`src/rtl/toysram_scan_ctl_if.sv`:
```
// rtl/toysram_scan_ctl_if.sv - pad-side scan bundle and parallel status/config word of the scan controller
// master = pad/test driver side, slave = toysram_scan_ctl.
interface toysram_scan_ctl_if #(
   parameter int CHAIN_LEN = 64
);
   logic                 te_i;
   logic                 scan_clk_i;
   logic                 scan_in_i;
   logic                 scan_out_o;
   logic [CHAIN_LEN-1:0] capture_i;
   logic [CHAIN_LEN-1:0] cfg_o;
   logic                 cfg_valid_o;
   logic                 err_o;

   modport master (
      output te_i,
      output scan_clk_i,
      output scan_in_i,
      output capture_i,
      input  scan_out_o,
      input  cfg_o,
      input  cfg_valid_o,
      input  err_o
   );

   modport slave (
      input  te_i,
      input  scan_clk_i,
      input  scan_in_i,
      input  capture_i,
      output scan_out_o,
      output cfg_o,
      output cfg_valid_o,
      output err_o
   );
endinterface

```
`src/rtl/toysram_scan_ctl.sv`:
```
// rtl/toysram_scan_ctl.sv - oversampled scan-chain controller: capture status, shift, update config word
// Optional shift-length check enabled by defining TOYSRAM_SCAN_LEN_CHECK_EN.
module toysram_scan_ctl #(
   parameter int                   CHAIN_LEN   = 64,
   parameter int                   SYNC_STAGES = 2,
   parameter logic [CHAIN_LEN-1:0] CFG_RESET   = '0
) (
   input  logic                clock,
   input  logic                resetb,
   toysram_scan_ctl_if.slave   bus
);

   typedef enum logic [1:0] {
      ST_IDLE    = 2'd0,
      ST_CAPTURE = 2'd1,
      ST_SHIFT   = 2'd2,
      ST_UPDATE  = 2'd3
   } state_t;

   // All three pads use identically deep chains so data stays aligned with the sampled clock.
   logic [SYNC_STAGES-1:0] r_te_sync;
   logic [SYNC_STAGES-1:0] r_sclk_sync;
   logic [SYNC_STAGES-1:0] r_sin_sync;
   logic                   r_te_d;
   logic                   r_sclk_d;

   logic                   w_te_r;
   logic                   w_sclk_r;
   logic                   w_sin;
   logic                   w_te_rise;
   logic                   w_sclk_rise;

   state_t                 r_state;
   state_t                 w_next;
   logic                   w_load;
   logic                   w_shift;
   logic                   w_update;
   logic                   w_commit;

   logic [CHAIN_LEN-1:0]   r_shift;
   logic [CHAIN_LEN-1:0]   r_cfg;
   logic                   r_cfg_valid;

   always_ff @(posedge clock or negedge resetb) begin
      if (!resetb) begin
         r_te_sync   <= '0;
         r_sclk_sync <= '0;
         r_sin_sync  <= '0;
         r_te_d      <= 1'b0;
         r_sclk_d    <= 1'b0;
      end else begin
         r_te_sync   <= {r_te_sync[SYNC_STAGES-2:0], bus.te_i};
         r_sclk_sync <= {r_sclk_sync[SYNC_STAGES-2:0], bus.scan_clk_i};
         r_sin_sync  <= {r_sin_sync[SYNC_STAGES-2:0], bus.scan_in_i};
         r_te_d      <= w_te_r;
         r_sclk_d    <= w_sclk_r;
      end
   end

   assign w_te_r      = r_te_sync[SYNC_STAGES-1];
   assign w_sclk_r    = r_sclk_sync[SYNC_STAGES-1];
   assign w_sin       = r_sin_sync[SYNC_STAGES-1];
   assign w_te_rise   = w_te_r & ~r_te_d;
   assign w_sclk_rise = w_sclk_r & ~r_sclk_d;

   always_ff @(posedge clock or negedge resetb) begin
      if (!resetb) begin
         r_state <= ST_IDLE;
      end else begin
         r_state <= w_next;
      end
   end

   // Leaving SHIFT on te_r low (not only its edge) also covers a TE pulse that ends during CAPTURE.
   always_comb begin
      w_next   = r_state;
      w_load   = 1'b0;
      w_shift  = 1'b0;
      w_update = 1'b0;
      case (r_state)
         ST_IDLE: begin
            if (w_te_rise) begin
               w_next = ST_CAPTURE;
            end
         end
         ST_CAPTURE: begin
            w_load = 1'b1;
            w_next = ST_SHIFT;
         end
         ST_SHIFT: begin
            if (!w_te_r) begin
               w_next = ST_UPDATE;
            end else if (w_sclk_rise) begin
               w_shift = 1'b1;
            end
         end
         ST_UPDATE: begin
            w_update = 1'b1;
            w_next   = ST_IDLE;
         end
         default: begin
            w_next = ST_IDLE;
         end
      endcase
   end

`ifdef TOYSRAM_SCAN_LEN_CHECK_EN
   localparam int                 CNT_W    = $clog2(CHAIN_LEN + 1) + 1;
   localparam logic [CNT_W-1:0]   CNT_FULL = CNT_W'(CHAIN_LEN);

   logic [CNT_W-1:0] r_cnt;
   logic             r_err;
   logic             w_err_set;

   assign w_commit  = w_update && (r_cnt == CNT_FULL);
   assign w_err_set = w_update && (r_cnt != CNT_FULL) && (r_cnt != '0);

   always_ff @(posedge clock or negedge resetb) begin
      if (!resetb) begin
         r_cnt <= '0;
         r_err <= 1'b0;
      end else begin
         if (w_load) begin
            r_cnt <= '0;
         end else if (w_shift && (r_cnt != '1)) begin
            r_cnt <= r_cnt + CNT_W'(1);
         end
         if (w_err_set) begin
            r_err <= 1'b1;
         end
      end
   end

   assign bus.err_o = r_err;
`else
   assign w_commit  = w_update;
   assign bus.err_o = 1'b0;
`endif

   always_ff @(posedge clock or negedge resetb) begin
      if (!resetb) begin
         r_shift     <= '0;
         r_cfg       <= CFG_RESET;
         r_cfg_valid <= 1'b0;
      end else begin
         r_cfg_valid <= 1'b0;
         if (w_load) begin
            r_shift <= bus.capture_i;
         end else if (w_shift) begin
            r_shift <= {r_shift[CHAIN_LEN-2:0], w_sin};
         end
         if (w_commit) begin
            r_cfg       <= r_shift;
            r_cfg_valid <= 1'b1;
         end
      end
   end

   assign bus.scan_out_o  = r_shift[CHAIN_LEN-1];
   assign bus.cfg_o       = r_cfg;
   assign bus.cfg_valid_o = r_cfg_valid;

endmodule

```
`src/flat_wrapper.sv`:
```
// flat-port wrapper written by rule: the top's interface ports become plain ports
module toysram_scan_ctl_flat 
#(
   parameter int                   CHAIN_LEN   = 64,
   parameter int                   SYNC_STAGES = 2,
   parameter logic [CHAIN_LEN-1:0] CFG_RESET   = '0
)
  (clock, resetb, bus_te_i, bus_scan_clk_i, bus_scan_in_i, bus_capture_i, bus_scan_out_o, bus_cfg_o, bus_cfg_valid_o, bus_err_o);
  toysram_scan_ctl_if #(.CHAIN_LEN(CHAIN_LEN)) bus_i ();
  input  logic clock;
  input  logic resetb;
  input wire logic [$bits(bus_i.te_i)-1:0] bus_te_i;
  input wire logic [$bits(bus_i.scan_clk_i)-1:0] bus_scan_clk_i;
  input wire logic [$bits(bus_i.scan_in_i)-1:0] bus_scan_in_i;
  input wire logic [$bits(bus_i.capture_i)-1:0] bus_capture_i;
  output wire logic [$bits(bus_i.scan_out_o)-1:0] bus_scan_out_o;
  output wire logic [$bits(bus_i.cfg_o)-1:0] bus_cfg_o;
  output wire logic [$bits(bus_i.cfg_valid_o)-1:0] bus_cfg_valid_o;
  output wire logic [$bits(bus_i.err_o)-1:0] bus_err_o;
  assign bus_i.te_i = bus_te_i;
  assign bus_i.scan_clk_i = bus_scan_clk_i;
  assign bus_i.scan_in_i = bus_scan_in_i;
  assign bus_i.capture_i = bus_capture_i;
  assign bus_scan_out_o = bus_i.scan_out_o;
  assign bus_cfg_o = bus_i.cfg_o;
  assign bus_cfg_valid_o = bus_i.cfg_valid_o;
  assign bus_err_o = bus_i.err_o;
  toysram_scan_ctl #(.CHAIN_LEN(CHAIN_LEN), .SYNC_STAGES(SYNC_STAGES), .CFG_RESET(CFG_RESET)) u_core (.clock(clock), .resetb(resetb), .bus(bus_i));
endmodule
```
`config.mk`:
```
export PLATFORM = asap7
export DESIGN_NAME = toysram_scan_ctl_flat
export DESIGN_NICKNAME = d
export VERILOG_FILES = /design/src/rtl/toysram_scan_ctl_if.sv /design/src/rtl/toysram_scan_ctl.sv /design/src/flat_wrapper.sv
export SDC_FILE = /design/constraint.sdc
export NUM_CORES = 1
export LEC_CHECK = 0
export BUFFER_PORTS_ARGS = -buffer_cell BUFx2_ASAP7_75t_R
export CORE_ASPECT_RATIO = 0.7
export CORE_MARGIN = 1
export CORE_UTILIZATION = 30
export CORNER = TC
export CTS_CLUSTER_SIZE = 8
export DETAILED_ROUTE_END_ITERATION = 10
export GPL_ROUTABILITY_DRIVEN = 0
export HOLD_SLACK_MARGIN = 5.0
export SETUP_SLACK_MARGIN = 20.0
export SLEW_MARGIN = 0
export SYNTH_ARGS = -nofsm -noshare
export SYNTH_HDL_FRONTEND = slang
export SYNTH_SLANG_ARGS = --single-unit
```
`constraint.sdc`:
```
# times in ps, capacitances in fF
create_clock -name clock -period 230 [get_ports clock]
set_input_delay 11.5 -clock clock [delete_from_list [all_inputs] [get_ports clock]]
set_output_delay 11.5 -clock clock [all_outputs]
set_load 0.5 [all_outputs]
```
==> results.json, run 1 <==
{
  "fin_nets": 1218,
  "drt-total-wl_mm": 2.55,
  "tightest_slew_ps": 159,
  "syn-cell-area_um2": 96.5,
  "synth_seq_area_share": 0.546,
  "fin_cells": 1271,
  "filler_cell_count": 1558,
  "hold_path.class": "in2reg",
  "syn_avg_cell_area_um2": 0.147,
  "drv_slew": 0,
  "n_antenna_cell": 0,
  "dominantRegCellSynth": "DFFASRHQNx1",
  "overflow": 0,
  "critPathRequiredTime_ps": 286,
  "synthArstFlopShare": 1.00,
  "drcViolationCount": 0,
  "final_area_um2": 146,
  "worst_clock_skew_ps": 6.01,
  "dpl-instance-area_um2": 116,
  "syn2layout_area_growth_pct": 51.1,
  "cp.arrival_ps": 314,
  "clk_latency_ps": 79,
  "finalSetupViolations": 127,
  "layout_common_cells": "BUFx2 (319), DFFASRHQNx1 (139), TIEHIx1 (139)",
  "tritoncts": "built",
  "wl_per_cell_um": 2.01,
  "initial_core_util": 0.304,
  "pre_cts_ws_ps": -34.2,
  "row_count": 55,
  "synth_cell_types": 20,
  "critPathCaptureType": "register",
  "cts_buffers": 17,
  "status": "finished, violations left",
  "powerDensity_nw_per_um2": 27100,
  "ios": 136,
  "finalWorstSetupSlack_ps": -27.2,
  "clk_path_buf_depth": 2,
  "cp_max_fo": 17,
  "die_h_um": 17.0,
  "fmax_ghz": 3.89,
  "period_share": 1.12,
  "p_leak_nw": 125,
  "dp_cells": 1033,
  "cts-root-buf": "BUFx8",
  "drt_iter0_markers": 227,
  "clock_sinks": 139,
  "grt_use_total": 0.0809,
  "ys_warn_count": 1,
  "grt_start_max_net_pins": 33,
  "violations": "setup timing",
  "drt_pass1_iterations": 4,
  "worst-setup-path-type": "reg2reg",
  "core_area_um2": 318,
  "ir_worst_vdd_mv": 9.45,
  "clkTransAtPathRegs_ps": 12,
  "rsz0062_at_grt": "yes",
  "final_layout_size_suffix_gt1_frac": 0.524,
  "die_area_um2": 399,
  "final_common_cell": "BUFx2",
  "fin_crit_ps": 257,
  "syn_inst": 658,
  "ant_nets": 0,
  "h-tree-depth": 4,
  "crit_path_start_kind": "register",
  "viasPerCell": 6.29,
  "cap_violations": 0,
  "vias": 7994,
  "die_width_um": 23.4,
  "dp_hpwl_mm": 1.56,
  "ys_seq_elements": 139,
  "first_global_vias": 7576,
  "slew-limit-headroom": 0.503,
  "finalHoldViolations": 0,
  "grt_pass1_wl_mm": 4.00,
  "port_buffers": 134
}
[registers in the layout, summed over array words and instances (netlist names)]
register / count
u_core.r_state: 2
u_core.bus.cfg_o: 64
u_core.r_sin_sync: 2
u_core.r_shift: 64
u_core.r_te_d: 1
u_core.r_te_sync: 2
u_core.r_sclk_d: 1
u_core.r_sclk_sync: 2
u_core.bus.cfg_valid_o: 1
[report_power, final]
part / leakage (nW) / switching, mW / internal (mW)
logic: 87.2 / 0.783 / 0.918
clock network: 10.2 / 0.338 / 0.563
registers: 27.1 / 0.245 / 1.10
total: 125 / 1.37 / 2.59
[cells by family after synthesis]
family / share of synthesized area
flops: 0.546
xor+xnor: 0.00166
compound gates: 0.271
other cells: 0.000906
buf+inv: 0.104
simple gates: 0.0770
[cell usage after synthesis, types with 2 or more instances]
master       count  area share
DFFASRHQNx1    139        0.55
INVx1          136       0.062
NAND2x1         70       0.063
OA21x2          65       0.069
OA211x2         63       0.076
AO21x1          60       0.054
AOI21x1         58       0.070
BUFx2           35       0.026
BUFx6f           6      0.0091
OR3x1            6      0.0054
BUFx3            4      0.0036
NOR2x1           4      0.0036
AND2x2           3      0.0027
AND3x1           2      0.0018
BUFx4f           2      0.0024
[layer usage]
| layer | routed length [um] | track usage |
|---|---|---|
| M2 | 1080 | 0.201 |
| M3 | 1160 | 0.149 |
| M4 | 235 | 0.0300 |
| M5 | 73 | 0.0194 |
| M6 | 0 | 0 |
| M7 | 0 | 0 |
[worst paths after layout]
| path | start | to | slack, ps | depth (start not counted) |
|---|---|---|---|---|
| max | u_core.r_state[0] | u_core.r_shift[10] | -27 | 5 |
| min in group asynchronous | resetb | u_core.bus.cfg_o[26] | 14 | 5 |
| min reg2reg | u_core.r_sclk_sync[0] | u_core.r_sclk_sync[1] | 43 | 1 |
| min | bus_capture_i[39] | u_core.r_shift[39] | 8 | 6 |
| max in group asynchronous | resetb | u_core.r_shift[40] | 143 | 5 |
| max reg2reg | u_core.r_state[0] | u_core.r_shift[10] | -27 | 5 |
[cell type report]
type	count	area (um^2)	share of cell area
inverters	137	6.01	0.0412
flip-flops and latches	139	52.7	0.361
tie cells	140	6.12	0.0420
well taps	110	3.21	0.0220
clock inverters	9	0.773	0.00530
repair buffers	381	33.7	0.231
clock buffers	22	6.01	0.0412
multi-input cells	333	37.3	0.256
[per-stage QoR]
stage / hold slack (ps) / power (mW) / util / setup TNS, ps
after floorplan: -9.66 / 2.35 / - / -1486
after global placement: 17.4 / 2.67 / 0.366 / -3036
after detailed placement: 17.3 / 2.68 / 0.366 / -3212
after CTS: 5.09 / 3.94 / 0.455 / -2287
after global routing: 5.02 / 4.10 / 0.459 / -3335
final: 7.92 / 3.95 / 0.459 / -2230
[timing repair]
action,CTS,global route
hold buffers,179,4
setup buffers,7,3
setup endpoints to repair,129,131
pin swaps,1,5
resized for setup,116,15
endpoints found under the hold margin,174,4
gates cloned,15,0
[critical path, stage by stage, from the launching register on]
cell,delay [ps]
DFFASRHQNx1,67
AND2x2,29
AO32x2,49
BUFx4f,33
OA211x2,42
AOI21x1,13
No activity file was read; power rests on OpenSTA's default activity.
==> run 2, diff against run 1 <==
CORE_ASPECT_RATIO = 0.75   (was 0.7)
==> run 2 against run 1 <==
Compared with the run above: the flow still finishes with violations (setup timing); global-route usage decreased by 0.59 points; combinational power decreased by 4%; die area decreased by 0.10%; fmax decreased by 0.87%; clock skew decreased by 0.38 ps; total power decreased by 8.0%; first-iteration DRC count decreased by 28%; critical path depth increased by 1; hold slack improved by 1.6 ps; sequential power about the same; clock-buffer cell count decreased by 1; design area decreased by 1.6%; highest routed layer unchanged.
==> results.json, run 2 (synthesis gave the netlist of run 1 again) <==
{
  "status": "finished, violations left",
  "violations": "setup timing",
  "die_h_um": 17.5,
  "rsz0062_at_grt": "yes",
  "port_buffers": 134,
  "pwr-share-seq": 0.364,
  "pre_cts_ws_ps": -29.3,
  "use_m2": 0.185,
  "vias": 8053,
  "final_common_cell": "BUFx2",
  "clkPwrFrac": 0.187,
  "die_area_um2": 398,
  "worst-setup-path-type": "reg2reg",
  "cts_buffers": 17,
  "finalWorstSetupSlack_ps": -29.4,
  "multiInputGateArea_um2": 35.8,
  "critical-path-top-delay-family": "buffers and inverters",
  "pwr-share-comb": 0.449,
  "worst_clock_skew_ps": 5.63,
  "hold_path.class": "in2reg",
  "dp_cells": 1038,
  "syn2layout_area_growth_pct": 48.7,
  "swShare": 0.352,
  "die_width_um": 22.7,
  "drt-total-wl_mm": 2.42,
  "path_buf_inv": 3,
  "power_switching_mw": 1.28,
  "wl_per_cell_um": 1.86,
  "total_power_mw": 3.64,
  "finalHoldViolations": 0,
  "fin_cells": 1303,
  "h-tree-depth": 4,
  "fin_hold_ws_ps": 9.57,
  "finalSetupViolations": 128,
  "tritoncts": "built",
  "area.sequential_um2": 52.7,
  "power.internal_mw": 2.36,
  "crit_slowest_cell": "DFFASRHQNx1",
  "period_share": 1.13,
  "post-route-util": 0.451,
  "grt-busiest-layer": "M2",
  "tightest_slew_ps": 168,
  "grt_start_max_net_pins": 34,
  "gr-usage-m4": 0.0274,
  "drt_pass1_iterations": 3,
  "critPathCaptureType": "register",
  "row_count": 57,
  "initial_core_util": 0.303,
  "cp_max_fo": 27,
  "overflow": 0,
  "final_layout_size_suffix_gt1_frac": 0.513,
  "ir_worst_vdd_mv": 6.69,
  "worstPathCellList": "INVx2 -> BUFx3 -> AND2x4 -> NOR2x1 -> BUFx10 -> AOI21x1",
  "dp_hpwl_mm": 1.53,
  "cap_violations": 0,
  "crit_path_start_kind": "register",
  "first_global_vias": 7462,
  "ant_nets": 0,
  "core_area_um2": 318,
  "n_antenna_cell": 0,
  "grt_pass1_wl_mm": 3.77,
  "viasPerCell": 6.18,
  "powerDensity_nw_per_um2": 25400,
  "p_leak_nw": 118,
  "ios": 136,
  "cp.arrival_ps": 321,
  "fmax_ghz": 3.85,
  "drv_slew": 0,
  "drt_iter0_markers": 164,
  "clock_sinks": 139,
  "use_m3": 0.139,
  "slowest_delay_ps": 68,
  "cts-root-buf": "BUFx4",
  "grt_use_total": 0.0750,
  "fin_crit_ps": 259,
  "fin_nets": 1247,
  "clk_path_buf_depth": 2,
  "drcViolationCount": 0,
  "slew-limit-headroom": 0.475,
  "layout_common_cells": "BUFx2 (346), DFFASRHQNx1 (139), TIEHIx1 (139)",
  "filler_cell_count": 1590,
  "critPathRequiredTime_ps": 292,
  "clk_latency_ps": 85,
  "clkTransAtPathRegs_ps": 16
}
[run 2: area by class of cell]
cell class,count,area share
clock inverter,9,0.00539
timing repair buffer,410,0.242
multi-input combinational,333,0.250
tie,140,0.0427
clock buffer,21,0.0280
inverter,137,0.0419
sequential,139,0.367
tap,114,0.0232
[run 2: path summary, 6_finish.rpt]
path,startpoint,slack [ps],to,cells after the start
setup / recovery,u_core.r_state[0],-29,u_core.r_shift[58],6
hold / removal,bus_capture_i[1],10,u_core.r_shift[1],5
setup reg to reg,u_core.r_state[0],-29,u_core.r_shift[58],6
hold reg to reg,u_core.r_te_sync[0],47,u_core.r_te_sync[1],1
max in group asynchronous,resetb,113,u_core.bus.cfg_o[22],6
min in group asynchronous,resetb,18,u_core.bus.cfg_valid_o,5
[run 2: worst reg2reg max path: cells and delay by family, from the launching register on]
| kind | cells | stage delay [ps] |
|---|---|---|
| DFF | 1 | 68 |
| buffers and inverters | 3 | 84 |
| AOI/OAI and AO/OA | 1 | 44 |
| and+or+nand+nor | 2 | 40 |
[run 2: what timing repair did]
item                       4_1_cts  5_1_grt
resized for setup               86        8
pin swaps                        4        2
gates cloned                    14        3
hold endpoints to repair       206        2
setup buffers                    3        3
setup endpoints to repair      128      131
hold buffers                   210        2
[run 2: power groups by stage]
stage	Sequential [mW]	Clock [mW]	Combinational (mW)
floorplan	1.29	0	1.06
global placement	1.32	0	1.34
detailed placement	1.32	0	1.35
CTS	1.33	0.688	1.61
global route	1.34	0.710	1.72
finish	1.33	0.679	1.63
[run 2: metal layers]
layer	part of all wire	wire length, um
M6	0	0
M3	0.46	1110
M4	0.10	247
M2	0.41	982
M5	0.031	75
M7	0	0
[run 2: through the flow]
stage | cell area, um^2 | TNS, ps
floorplan | 103 | -1486
global placement | 116 | -1657
detailed placement | 116 | -1712
CTS | 143 | -2286
global route | 143 | -3382
finish | 143 | -2487
